### config.mk
export PLATFORM = ihp-sg13g2
export DESIGN_NAME = hsid_hsp_feeder
export DESIGN_NICKNAME = d
export VERILOG_FILES = /design/src/rtl/hsid_pkg.sv /design/src/rtl/hsid_band_pack_counter.sv /design/src/rtl/hsid_hsp_feeder.sv
export SDC_FILE = /design/constraint.sdc
export NUM_CORES = 1
export LEC_CHECK = 0
export BUFFER_PORTS_ARGS = -buffer_cell sg13g2_buf_2
export CORE_MARGIN = 17
export CORE_UTILIZATION = 45
export CTS_BUF_LIST = sg13g2_buf_16
export DETAILED_ROUTE_END_ITERATION = 6
export HOLD_SLACK_MARGIN = 0.08
export PLACE_DENSITY = 0.76
export SLEW_MARGIN = 30
export SYNTH_ARGS = -nofsm -noshare
export SYNTH_HDL_FRONTEND = slang
export SYNTH_SLANG_ARGS = --single-unit
export TNS_END_PERCENT = 50
### constraint.sdc
create_clock -name clk -period 1.95 [get_ports clk]
set_input_delay 0.39 -clock clk [delete_from_list [all_inputs] [get_ports clk]]
set_output_delay 0.39 -clock clk [all_outputs]
set_load 0.005 [all_outputs]
### src/rtl/hsid_pkg.sv
// Shared HSID constants and types for the main datapath front end.
package hsid_pkg;

    localparam int unsigned HSID_WORD_WIDTH        = 32;
    localparam int unsigned HSID_HSP_BANDS_WIDTH   = 8;
    localparam int unsigned HSID_HSP_LIBRARY_WIDTH = 8;

    typedef enum logic [1:0] {
        IDLE          = 2'd0,
        LOAD_CAPTURED = 2'd1,
        LOAD_REF      = 2'd2,
        DONE          = 2'd3
    } hsid_feeder_state_t;

endpackage

### src/rtl/hsid_band_pack_counter.sv
// Two-level counter: band pack within an HSP, and HSP within the reference library.
module hsid_band_pack_counter #(
    parameter int unsigned BANDS_WIDTH   = 8,
    parameter int unsigned LIBRARY_WIDTH = 8
) (
    input  logic                     clk,
    input  logic                     rst_n,
    input  logic                     clr,
    input  logic                     inc,
    input  logic                     hsp_en,
    input  logic [BANDS_WIDTH-1:0]   threshold,
    input  logic [LIBRARY_WIDTH-1:0] size,
    output logic [BANDS_WIDTH-1:0]   pack_count,
    output logic [LIBRARY_WIDTH-1:0] hsp_count,
    output logic                     pack_last,
    output logic                     all_last
);

    logic [BANDS_WIDTH-1:0]   r_pack_count;
    logic [LIBRARY_WIDTH-1:0] r_hsp_count;

    // Zero threshold/size never reach here, so the -1 cannot wrap.
    assign pack_last  = (r_pack_count == (threshold - BANDS_WIDTH'(1)));
    assign all_last   = pack_last && (r_hsp_count == (size - LIBRARY_WIDTH'(1)));
    assign pack_count = r_pack_count;
    assign hsp_count  = r_hsp_count;

    always_ff @(posedge clk or negedge rst_n) begin
        if (!rst_n) begin
            r_pack_count <= '0;
            r_hsp_count  <= '0;
        end else if (clr) begin
            r_pack_count <= '0;
            r_hsp_count  <= '0;
        end else if (inc) begin
            if (pack_last) begin
                r_pack_count <= '0;
                if (hsp_en) begin
                    r_hsp_count <= all_last ? '0 : r_hsp_count + LIBRARY_WIDTH'(1);
                end
            end else begin
                r_pack_count <= r_pack_count + BANDS_WIDTH'(1);
            end
        end
    end

endmodule

### src/rtl/hsid_hsp_feeder.sv
// Steers the incoming HSP word stream into the captured and reference FIFOs,
// with back-pressure from both full flags.
module hsid_hsp_feeder
    import hsid_pkg::*;
#(
    parameter int unsigned WORD_WIDTH        = HSID_WORD_WIDTH,
    parameter int unsigned HSP_BANDS_WIDTH   = HSID_HSP_BANDS_WIDTH,
    parameter int unsigned HSP_LIBRARY_WIDTH = HSID_HSP_LIBRARY_WIDTH
) (
    input  logic                         clk,
    input  logic                         rst_n,
    input  logic                         clear,
    input  logic                         start,
    input  logic [HSP_LIBRARY_WIDTH-1:0] hsp_library_size,
    input  logic [HSP_BANDS_WIDTH-1:0]   band_pack_threshold,
    input  logic [WORD_WIDTH-1:0]        s_data,
    input  logic                         s_valid,
    output logic                         s_ready,
    output logic [WORD_WIDTH-1:0]        fifo_captured_data,
    output logic                         fifo_captured_wr_en,
    input  logic                         fifo_captured_full,
    output logic                         fifo_captured_complete,
    output logic [WORD_WIDTH-1:0]        fifo_ref_data,
    output logic                         fifo_ref_wr_en,
    input  logic                         fifo_ref_full,
    output hsid_feeder_state_t           state,
    output logic [HSP_BANDS_WIDTH-1:0]   band_pack_count,
    output logic [HSP_LIBRARY_WIDTH-1:0] hsp_ref_count,
    output logic                         cfg_error,
    output logic                         done,
    output logic                         idle
);

    hsid_feeder_state_t           r_state;
    logic [HSP_BANDS_WIDTH-1:0]   r_threshold;
    logic [HSP_LIBRARY_WIDTH-1:0] r_size;
    logic                         r_complete;
    logic                         r_cfg_error;

    logic w_s_ready;
    logic w_xfer;
    logic w_pack_last;
    logic w_all_last;
    logic w_cnt_clr;
    logic w_cfg_ok;

    // Ready follows the full flag of the FIFO owned by the current state; clear blocks writes.
    always_comb begin
        w_s_ready = 1'b0;
        if (!clear) begin
            case (r_state)
                LOAD_CAPTURED: w_s_ready = !fifo_captured_full;
                LOAD_REF:      w_s_ready = !fifo_ref_full;
                default:       w_s_ready = 1'b0;
            endcase
        end
    end

    assign w_xfer    = s_valid && w_s_ready;
    assign w_cnt_clr = clear || (r_state == DONE);
    assign w_cfg_ok  = (band_pack_threshold != '0) && (hsp_library_size != '0);

    hsid_band_pack_counter #(
        .BANDS_WIDTH   (HSP_BANDS_WIDTH),
        .LIBRARY_WIDTH (HSP_LIBRARY_WIDTH)
    ) u_counter (
        .clk        (clk),
        .rst_n      (rst_n),
        .clr        (w_cnt_clr),
        .inc        (w_xfer),
        .hsp_en     (r_state == LOAD_REF),
        .threshold  (r_threshold),
        .size       (r_size),
        .pack_count (band_pack_count),
        .hsp_count  (hsp_ref_count),
        .pack_last  (w_pack_last),
        .all_last   (w_all_last)
    );

    always_ff @(posedge clk or negedge rst_n) begin
        if (!rst_n) begin
            r_state     <= IDLE;
            r_threshold <= '0;
            r_size      <= '0;
            r_complete  <= 1'b0;
            r_cfg_error <= 1'b0;
        end else begin
            r_cfg_error <= 1'b0;
            if (clear) begin
                r_state    <= IDLE;
                r_complete <= 1'b0;
            end else begin
                case (r_state)
                    IDLE: begin
                        if (start) begin
                            if (w_cfg_ok) begin
                                r_threshold <= band_pack_threshold;
                                r_size      <= hsp_library_size;
                                r_complete  <= 1'b0;
                                r_state     <= LOAD_CAPTURED;
                            end else begin
                                r_cfg_error <= 1'b1;
                                r_state     <= DONE;
                            end
                        end
                    end
                    LOAD_CAPTURED: begin
                        if (w_xfer && w_pack_last) begin
                            r_complete <= 1'b1;
                            r_state    <= LOAD_REF;
                        end
                    end
                    LOAD_REF: begin
                        if (w_xfer && w_all_last) begin
                            r_state <= DONE;
                        end
                    end
                    default: r_state <= IDLE;
                endcase
            end
        end
    end

    assign s_ready                = w_s_ready;
    assign fifo_captured_data     = s_data;
    assign fifo_ref_data          = s_data;
    assign fifo_captured_wr_en    = w_xfer && (r_state == LOAD_CAPTURED);
    assign fifo_ref_wr_en         = w_xfer && (r_state == LOAD_REF);
    assign fifo_captured_complete = r_complete;
    assign state                  = r_state;
    assign cfg_error              = r_cfg_error;
    assign done                   = (r_state == DONE);
    assign idle                   = (r_state == IDLE);

endmodule
[Yosys cells after proc, flatten, opt, wreduce, memory -nomap -nowiden]
Index checks and enable logic that the tools add are counted.
Cells by class
  add/sub/neg operators: 4
  eq/ne operators: 9
  muxes and demuxes: 25
  bitwise logic cells: 1
  reductions and logical operators: 21
Operator list (number)
  $mux W8: 8
  $add A8 B1 Y8 const B: 2
  $eq A8 B8 Y1: 2
  $reduce_bool A8 Y1: 2
  $sub A8 B1 Y8 const B: 2
  $mux W2: 5
  $mux W1: 9
  $ne A3 B3 Y1 const B: 3
  $reduce_and A4 Y1: 2
  $logic_and A1 B1 Y1: 7
  $pmux W2 S3: 1
  $reduce_and A3 Y1: 2
  $reduce_bool A2 Y1: 3
  $eq A2 B2 Y1 const B: 2
  $pmux W1 S2: 2
  $ne A3 B2 Y1 const B: 1
  $reduce_bool A3 Y1: 1
  $eq A2 B1 Y1 const B: 1
  $logic_not A1 Y1: 2
  $logic_not A2 Y1: 1
  $logic_or A1 B1 Y1: 1
  $not A1 Y1: 1
Word-level totals
  bits in registers: 36
  input bits: 55
  output and inout bits: 89
  word-level logic and storage cells: 67

[Depth between registers and ports, before layout]
Gate-level depths: netlist of run 1.
  depth after elaboration: 8
  depth in mapped cells: 8
  mapped depth without buffers: 7

[Modules after synthesis]
Synthesis of run 1 repeated with hierarchy kept, for this count alone.
Second synthesis, totals
  cells, all modules: 322
  area total of the unflattened synthesis: 4540.9 µm²
Modules (own cells, without submodules)
  hsid_band_pack_counter: instances 1, cells each 182, area an instance 2400.0 µm², seq. area each 783.8 µm²
  hsid_hsp_feeder: instances 1, cells each 140, area an instance 2140.9 µm², seq. area each 979.8 µm²

[Worst setup path before layout of run 1]
No wires, ideal clock.
  path kind: reg-to-reg
  from: register r_threshold[1]
  to: register u_counter.r_pack_count[2], in the netlist u_counter.pack_count[2]
  library setup time: 126 ps
  arrival time: 1257 ps
  required time: 1824 ps
  setup slack: 567 ps
  cell stages (with the launch flop): 9
  buffers on the path: 1
  period minus slack after synthesis: 1383 ps
  cell sequence: dfrbpq_1 > or4_1 > or3_1 > mux2_1 > nor4_2 > buf_2 > a21oi_1 > o21ai_1 > a21oi_1
Between the ends
  cells in the longest elaborated chain, start to end: 5
RTL lines
  from (decl): line hsid_hsp_feeder.sv:35  | logic [HSP_BANDS_WIDTH-1:0] r_threshold;
  from (signal assigned): line hsid_hsp_feeder.sv:97  | r_threshold <= band_pack_threshold;
  $sub A8 B1 Y8: line hsid_band_pack_counter.sv:23  | assign pack_last = (r_pack_count == (threshold - BANDS_WIDTH'(1)));
  $eq A8 B8 Y1: line hsid_band_pack_counter.sv:23
  $mux W8: line hsid_band_pack_counter.sv:36  | if (pack_last) begin
  $mux W8: line hsid_band_pack_counter.sv:35  | end else if (inc) begin
  $mux W8: line hsid_band_pack_counter.sv:32  | end else if (clr) begin
  to (signal assigned): line hsid_band_pack_counter.sv:42  | r_pack_count <= r_pack_count + BANDS_WIDTH'(1);
  to (decl): line hsid_band_pack_counter.sv:19  | logic [BANDS_WIDTH-1:0] r_pack_count;
Every way passes these cells. The select of a mux whose other input is x is not followed.
A chain may end at the register's enable or synchronous reset.

[Final worst setup path of run 1]
  from: register r_size[0]
  to: register u_counter.r_hsp_count[4], in the netlist u_counter.hsp_count[4]
Between the ends
  cells in the longest elaborated chain, start to end: 8
RTL lines
  from (decl): line hsid_hsp_feeder.sv:36  | logic [HSP_LIBRARY_WIDTH-1:0] r_size;
  from (signal assigned): line hsid_hsp_feeder.sv:98  | r_size <= hsp_library_size;
  $sub A8 B1 Y8: line hsid_band_pack_counter.sv:24  | assign all_last = pack_last && (r_hsp_count == (size - LIBRARY_WIDTH'(1)));
  $eq A8 B8 Y1: line hsid_band_pack_counter.sv:24
  $logic_and A1 B1 Y1: line hsid_band_pack_counter.sv:24
  $mux W8: line hsid_band_pack_counter.sv:39  | r_hsp_count <= all_last ? '0 : r_hsp_count + LIBRARY_WIDTH'(1);
  $mux W8: line hsid_band_pack_counter.sv:38  | if (hsp_en) begin
  $mux W8: line hsid_band_pack_counter.sv:36
  $mux W8: line hsid_band_pack_counter.sv:35
  $mux W8: line hsid_band_pack_counter.sv:32
  to (signal assigned): line hsid_band_pack_counter.sv:39
  to (decl): line hsid_band_pack_counter.sv:20  | logic [LIBRARY_WIDTH-1:0] r_hsp_count;
Every way passes these cells. The select of a mux whose other input is x is not followed.

==> results.py, run 1 <==
metrics = {
    "placement": {
        "port_buffers": 47,
        "preCtsSetupSlack_ns": 0.07750,
        "place_congestion": 0.5156,
        "dp.cells": 291,
        "hpwl_mm": 6.198,
        "place_area_mm2": 0.004329,
    },
    "route": {
        "wl_per_cell_um": 25.87,
        "antenna_left": 0,
        "firstDrtPassIters": 4,
        "wl_metal2_mm": 3.961,
        "vias": 1946,
        "routed_via_density": 6.401,
        "metal4WireLength_um": 236,
        "routed_wirelength_mm": 7.865,
        "wl_metal3_mm": 3.633,
        "highest_layer": "Metal5",
        "drc": 0,
        "drt_iter0_drc": 105,
    },
    "yosys": {
        "synth_seq_area_share_pct": 41.14,
        "synth_cell_type_count": 28,
        "syn-instance-count": 297,
        "postSynthRegisterBits": 36,
        "synth_nets": 352,
        "syn_area_mm2": 0.004287,
        "avgSynthCellArea_um2": 14.44,
        "synthFlopType": "dfrbpq_1",
        "ys_warn_count": 1,
    },
    "sta": {
        "rsz0062_at_grt": "false",
        "drv_fanout": 0,
        "hold_slack_ns": 0.3242,
        "fin_setup_tns_ns": 0,
        "slew_viol_final": 0,
        "fin_skew_ns": 0.003977,
        "period_share_pct": 89.69,
        "period_minus_slack_ns": 1.749,
        "fmax_mhz": 571.8,
        "fin_ws_ns": 0.2010,
        "setup_viol": 0,
        "relSlewSlack_pct": 88.17,
        "worstMarginPinSlew_ns": 0.2967,
        "hold_viol_final": 0,
    },
    "final_layout": {
        "final_common_cell": "buf_2",
        "drive_gt1_share_pct": 20.72,
        "final_nets": 357,
        "layout_common_cells": "49 x buf_2, 36 x dfrbpq_1, 23 x mux2_1",
        "fin_util_pct": 51.98,
        "final_area_mm2": 0.004763,
        "stdcell_count": 304,
        "diodes": 0,
        "areaGrowthSynthToFinish_pct": 11.09,
    },
    "worst_hold_path": {
        "hp-class": "flop to flop",
        "holdPathEnd": "r_threshold[6]",
        "hold_path_depth": 1,
        "hp-start": "r_threshold[6]",
    },
    "die": {
        "io_pins": 144,
        "die_h_um": 131.6,
        "start_util_pct": 46.79,
        "coreArea_mm2": 0.009163,
        "dieArea_mm2": 0.01732,
        "die_w_um": 131.6,
        "rows": 25,
        "tap_cells": 0,
    },
    "power": {
        "p_total_mw": 2.313,
        "pwr_density_cell_mw_per_mm2": 485.5,
        "irDropWorstVdd_mv": 3.612,
        "power.leakage_nw": 307.2,
    },
    "worst_setup_path": {
        "cpMaxStageDelayCell": "nor4_2",
        "timing.rr.start": "r_size[0]",
        "r2r_slack_ns": 0.20,
        "crit_path_cell_trace": "nor4_2, mux2_1, a22oi_1, nor4_2, nor2_2, nand3_1, buf_1, o21ai_1",
        "crit_type": "flop to flop",
        "cp-start-kind": "flop",
        "regToRegEndpoint": "u_counter.hsp_count[4]",
        "cpMostUsedCell": "nor4_2",
        "end_kind": "flop",
        "reg2regPathDepth": 8,
        "cpPeakStageDelay_ns": 0.30,
        "crit_fanout": 6,
        "worstPathRequired_ns": 1.97,
        "arrival_ns": 1.77,
    },
    "global_routing": {
        "first_global_vias": 1954,
        "grt_pass1_wl_mm": 12.44,
        "antenna_found_initial": 0,
        "gr-total-overflow": 0,
        "grt_usage_pct": 6.426,
        "grt_max_degree": 9,
    },
    "run_status": {
        "status": "complete, no violations",
    },
    "clock_tree": {
        "h-tree-depth": 3,
        "cts-root-buf": "buf_16",
        "cts_tree": "done",
        "cts.clk_slew.worst_paths_ns": 0.02,
        "clockBufferDepth": 2,
        "tritoncts.num_buffers": 9,
        "clkSinkCount": 36,
        "clk_latency_ns": 0.16,
        "holdBufCountCts": 0,
        "postCtsResizedCells": 0,
        "cts_setup_buffers": 0,
    },
    "flow_run": {
        "drv_cap": 0,
    },
}
-- logic make-up (layout without fill, tap and decap cells) --
group | count (synthesis) | count (layout) | share of synthesized area (%)
AND/OR/NAND/NOR | 103 | 103 | 22.43
flip-flops | 36 | 36 | 41.14
AO/OA/AOI/OAI | 47 | 47 | 10.87
XOR/XNOR | 8 | 8 | 2.709
multiplexers | 23 | 23 | 9.734
buffers and inverters | 80 | 87 | 13.12
-- power breakdown --
| group | switching, mW | internal (mW) | total (mW) |
|---|---|---|---|
| combinational | 0.102 | 0.132 | 0.234 |
| clock | 0.257 | 0.675 | 0.933 |
| sequential | 0.0532 | 1.09 | 1.15 |
-- how the worst max path moves through the flow --
stage	startpoint	cells past startpoint	endpoint
after floorplan	r_threshold[1]	8	u_counter.pack_count[2]
after global routing	r_threshold[1]	8	u_counter.pack_count[6]
after CTS	r_size[0]	8	u_counter.hsp_count[4]
final	r_size[0]	8	u_counter.hsp_count[4]
after global placement	r_size[1]	8	u_counter.hsp_count[4]
after detailed placement	r_size[0]	8	u_counter.hsp_count[4]
-- worst max-delay path: cells and delay by family, from the launching register on --
| family | cells | cell delay, ns |
|---|---|---|
| compound gates | 2 | 0.21 |
| buf+inv | 1 | 0.17 |
| flops | 1 | 0.21 |
| mux | 1 | 0.22 |
| simple gates | 4 | 0.81 |
-- state kept, by name (all words and copies together), names as in the netlist --
register and count:
cfg_error 1, r_threshold 8, fifo_captured_complete 1, u_counter.pack_count 8, state 2, u_counter.hsp_count 8, r_size 8
-- layout make-up --
type / count / area [um2]
Sequential cell: 36 / 1764
Multi-Input combinational cell: 181 / 1965
Clock buffer: 9 / 408.2
Timing Repair Buffer: 62 / 538.9
Inverter: 12 / 65.32
Fill cell: 515 / 4400
Clock inverter: 4 / 21.77
-- per-layer routing --
| layer | GRT usage [%] | vias to the layer above |
|---|---|---|
| Metal4 | 0.1906 | 2 |
| Metal2 | 16.23 | 891 |
| Metal3 | 10.08 | 51 |
| Metal5 | 0 | - |
| Metal1 | - | 1002 |
-- synth_stat cells (all sizes together), types with 7 or more instances --
library cell | n | area share, %
dfrbpq | 36 | 41
and2 | 7 | 1.5
nor3 | 9 | 1.9
nand3 | 8 | 1.7
a21oi | 13 | 2.9
mux2 | 23 | 9.7
buf | 68 | 12
nor2 | 19 | 3.2
nor4 | 10 | 3.3
a22oi | 11 | 2.8
nand2 | 12 | 2.0
nand2b | 8 | 1.7
inv | 12 | 1.5
nor2b | 17 | 3.6
o21ai | 20 | 4.2
Power figures use the tool's default switching activity.
==> run 2, diff against run 1 <==
Settings changed: CORE_UTILIZATION 45 to 47, PLACE_DENSITY 0.76 to 0.79.
==> run 2 against run 1 <==
  * Final cell count decreased by 0.66%
  * Utilization grew 3.1 points
  * First-iteration DRC count is 77% higher
  * Worst hold slack got worse by 0.00056 ns
  * Cell area shrank 0.34%
  * Non-clock buffer count is 2 lower
  * Worst setup slack gained 0.0017 ns
  * Clock power about the same
==> results.py, run 2 (synthesis results as in run 1) <==
metrics = {
    "sta": {
        "relSlewSlack_pct": 87.28,
        "setup_viol": 0,
        "slew_viol_final": 0,
        "hold_viol_final": 0,
        "fmax_mhz": 572.3,
        "drv_fanout": 0,
        "worstMarginPinSlew_ns": 0.3191,
        "period_minus_slack_ns": 1.747,
        "fin_setup_tns_ns": 0,
        "rsz0062_at_grt": "false",
        "period_share_pct": 89.61,
        "fin_skew_ns": 0.003661,
    },
    "clock_tree": {
        "clk_latency_ns": 0.16,
        "clockBufferDepth": 2,
        "holdBufCountCts": 0,
        "h-tree-depth": 3,
        "cts_setup_buffers": 0,
        "tritoncts.num_buffers": 9,
        "cts.clk_slew.worst_paths_ns": 0.02,
        "postCtsResizedCells": 0,
        "cts-root-buf": "buf_16",
        "cts_tree": "done",
        "clkSinkCount": 36,
    },
    "global_routing": {
        "grt_max_degree": 9,
        "gr-total-overflow": 0,
        "grt_usage_pct": 7.126,
        "antenna_found_initial": 0,
        "grt_pass1_wl_mm": 12.84,
        "first_global_vias": 1986,
    },
    "final_layout": {
        "drive_gt1_share_pct": 20.53,
        "layout_common_cells": "48 x buf_2, 36 x dfrbpq_1, 23 x mux2_1",
        "areaGrowthSynthToFinish_pct": 10.71,
        "final_nets": 355,
        "diodes": 0,
        "fill_cells": 498,
        "final_area_mm2": 0.004746,
        "final_common_cell": "buf_2",
        "stdcell_count": 302,
    },
    "die": {
        "start_util_pct": 49.73,
        "tap_cells": 0,
        "dieArea_mm2": 0.01677,
        "io_pins": 144,
        "rows": 24,
        "die_w_um": 129.5,
        "die_h_um": 129.5,
        "coreArea_mm2": 0.008622,
    },
    "worst_setup_path": {
        "end_kind": "flop",
        "crit_type": "flop to flop",
        "arrival_ns": 1.79,
        "cp-start-kind": "flop",
        "crit_fanout": 6,
        "worstPathRequired_ns": 1.99,
    },
    "route": {
        "routed_wirelength_mm": 8.267,
        "antenna_left": 0,
        "vias": 1984,
        "drt_iter0_drc": 186,
        "firstDrtPassIters": 4,
        "drc": 0,
        "routed_via_density": 6.570,
        "wl_per_cell_um": 27.37,
    },
    "placement": {
        "place_congestion": 0.5300,
        "place_area_mm2": 0.004313,
        "port_buffers": 47,
        "hpwl_mm": 6.398,
        "dp.cells": 289,
    },
    "power": {
        "irDropWorstVdd_mv": 6.256,
        "pwr_density_cell_mw_per_mm2": 487.7,
        "power.leakage_nw": 269.3,
    },
    "worst_hold_path": {
        "hp-class": "flop to flop",
    },
    "run_status": {
        "status": "complete, no violations",
    },
    "flow_run": {
        "drv_cap": 0,
    },
}
==> run 2: worst paths after layout <==
kind,startpoint,slack [ns],depth (start not counted),endpoint
max,r_threshold[1],0.20,9,u_counter.pack_count[5]
min,r_size[7],0.32,1,r_size[7]
max reg2reg,r_threshold[1],0.20,9,u_counter.pack_count[5]
min reg2reg,r_size[7],0.32,1,r_size[7]
max in group asynchronous,rst_n,1.06,3,r_threshold[0]
min in group asynchronous,rst_n,0.47,1,u_counter.hsp_count[2]
==> run 2: cell type report <==
cell class / instances / area [um2] / area share (%)
Multi-Input combinational cell: 181 / 1965 / 41.40
Clock buffer: 9 / 408.2 / 8.601
Sequential cell: 36 / 1764 / 37.16
Clock inverter: 4 / 21.77 / 0.4587
Inverter: 12 / 65.32 / 1.376
Timing Repair Buffer: 60 / 522.5 / 11.01
==> run 2: per-stage QoR <==
stage | hold WS [ns] | setup slack, ns | total power, mW | utilization [%]
finish | 0.3237 | 0.2027 | 2.315 | 55.05
global route | 0.3492 | 0.06862 | 2.386 | 55.05
CTS | 0.3269 | 0.1363 | 2.322 | 55.01
detailed placement | 0.3178 | 0.1510 | 1.383 | 50.02
global placement | 0.3180 | 0.3269 | 1.371 | 50.02
floorplan | 0.3016 | 0.5667 | 1.337 | -
==> run 2: per-layer routing <==
layer	GRT usage, %	vias to the layer above	routed length, um	part of all wire (%)
Metal1	-	999	-	-
Metal2	18.53	912	4423	54
Metal3	10.57	73	3529	43
Metal4	0.4003	0	314	3.8
Metal5	0	-	0	0
==> run 2: critical path: stages, from the launching register on <==
cell      delay [ns]
dfrbpq_1        0.21
nor4_1          0.30
xnor2_1         0.16
a221oi_1        0.12
nor4_2          0.26
buf_1           0.19
buf_2           0.14
o21ai_1         0.09
a22oi_1         0.11
nor2_1          0.05
==> run 2: power breakdown <==
group / switching [mW] / internal [mW]
clock: 0.259 / 0.675
sequential: 0.0541 / 1.09
combinational: 0.102 / 0.131
total: 0.415 / 1.90
==> run 3, diff against run 2 <==
Settings changed: CORE_UTILIZATION 47 to 51, CTS_CLUSTER_DIAMETER set to 80, PLACE_DENSITY 0.79 to 0.85.
Clock period 1.95 ns to 2.25 ns, I/O delays scaled along.
==> run 3 against run 2 <==
  * Combinational power fell by 12%
  * Total power fell by 13%
  * Worst hold slack improved by 0.0059 ns
  * Die area fell by 5.8%
  * Sequential cell count did not move
  * Sequential power fell by 13%
  * Sequential share of layout area rose by 0.16 points
  * Clock skew fell by 0.0017 ns
==> results.py, run 3 (synthesis results as in run 1) <==
metrics = {
    "run_status": {
        "status": "complete, no violations",
    },
    "sta": {
        "drv_fanout": 0,
        "relSlewSlack_pct": 85.85,
        "setup_viol": 0,
        "rsz0062_at_grt": "false",
        "period_share_pct": 84.42,
        "hold_viol_final": 0,
        "slew_viol_final": 0,
        "worstMarginPinSlew_ns": 0.3547,
        "fin_setup_tns_ns": 0,
        "fin_skew_ns": 0.001999,
        "hold_slack_ns": 0.3296,
        "fmax_mhz": 526.5,
        "fin_ws_ns": 0.3506,
        "period_minus_slack_ns": 1.899,
    },
    "placement": {
        "place_congestion": 0.5389,
        "dp.cells": 287,
        "hpwl_mm": 6.325,
        "preCtsSetupSlack_ns": 0.4385,
        "port_buffers": 47,
    },
    "route": {
        "vias": 1981,
        "wl_metal3_mm": 3.463,
        "wl_per_cell_um": 28.04,
        "routed_via_density": 6.603,
        "drt_iter0_drc": 134,
        "metal4WireLength_um": 405,
        "antenna_left": 0,
        "drc": 0,
        "highest_layer": "Metal4",
        "firstDrtPassIters": 4,
        "routed_wirelength_mm": 8.413,
        "wl_metal2_mm": 4.544,
    },
    "clock_tree": {
        "cts-root-buf": "buf_16",
        "clk_latency_ns": 0.16,
        "tritoncts.num_buffers": 9,
        "cts_setup_buffers": 0,
        "cts_tree": "done",
        "cts.clk_slew.worst_paths_ns": 0.02,
        "clkSinkCount": 36,
        "h-tree-depth": 3,
        "clockBufferDepth": 2,
        "holdBufCountCts": 0,
        "postCtsResizedCells": 0,
    },
    "final_layout": {
        "areaGrowthSynthToFinish_pct": 10.24,
        "final_common_cell": "buf_2",
        "fin_util_pct": 59.61,
        "drive_gt1_share_pct": 20.00,
        "stdcell_count": 300,
        "diodes": 0,
        "final_nets": 353,
        "layout_common_cells": "47 x buf_2, 36 x dfrbpq_1, 23 x mux2_1",
    },
    "die": {
        "coreArea_mm2": 0.007929,
        "start_util_pct": 54.07,
        "tap_cells": 0,
        "dieArea_mm2": 0.01580,
        "rows": 23,
        "die_h_um": 125.7,
        "die_w_um": 125.7,
        "io_pins": 144,
    },
    "power": {
        "irDropWorstVdd_mv": 2.935,
        "power.leakage_nw": 234.9,
        "pwr_density_cell_mw_per_mm2": 424.3,
    },
    "global_routing": {
        "grt_pass1_wl_mm": 12.97,
        "gr-total-overflow": 0,
        "first_global_vias": 1920,
        "antenna_found_initial": 0,
        "grt_usage_pct": 7.470,
        "grt_max_degree": 9,
    },
    "worst_setup_path": {
        "worstPathRequired_ns": 2.26,
        "reg2regPathDepth": 7,
        "crit_fanout": 8,
        "crit_type": "flop to flop",
        "cp-start-kind": "flop",
        "arrival_ns": 1.91,
        "end_kind": "flop",
    },
    "worst_hold_path": {
        "hp-class": "flop to flop",
        "hold_path_depth": 1,
    },
    "flow_run": {
        "drv_cap": 0,
    },
}
[run 3: cell type report]
cell class | count | area (um2)
inverters | 12 | 65.32
fillers | 404 | 3202
clock inverters | 4 | 21.77
repair buffers | 58 | 506.2
multi-input cells | 181 | 1961
clock buffers | 9 | 408.2
flip-flops and latches | 36 | 1764
[run 3: through the flow]
stage          total power, mW  cell area, um2
2_1_floorplan            1.158            4287
3_3_place_gp             1.188            4297
3_5_place_dp             1.198            4297
4_1_cts                  2.013            4727
5_1_grt                  2.062            4727
6_report                 2.006            4727
[run 3: worst paths after layout]
path                            startpoint                     end  slack, ns
worst max register to register   r_size[0]  u_counter.hsp_count[0]       0.35
min in group asynchronous            rst_n               r_size[6]       0.52
max in group asynchronous            rst_n               r_size[0]       1.23
worst min register to register   r_size[6]               r_size[6]       0.33
worst min-delay path             r_size[6]               r_size[6]       0.33
worst max-delay path             r_size[0]  u_counter.hsp_count[0]       0.35
[run 3: power breakdown]
part | switching, mW | total [mW] | internal (mW)
Sequential | 0.0477 | 0.995 | 0.947
Combinational | 0.0914 | 0.205 | 0.113
Clock | 0.221 | 0.806 | 0.585
[run 3: critical path, stage by stage, from the launching register on]
cell	delay (ns)
dfrbpq_1	0.22
nor4_2	0.32
mux2_1	0.24
a22oi_1	0.10
nor4_2	0.10
nor2_1	0.23
nand3_1	0.38
o21ai_1	0.17
[run 3: metal layers]
| metal | track usage, % | vias to the layer above |
|---|---|---|
| Metal5 | 0 | - |
| Metal4 | 0.3609 | 0 |
| Metal3 | 10.22 | 95 |
| Metal2 | 20.69 | 888 |
| Metal1 | - | 998 |
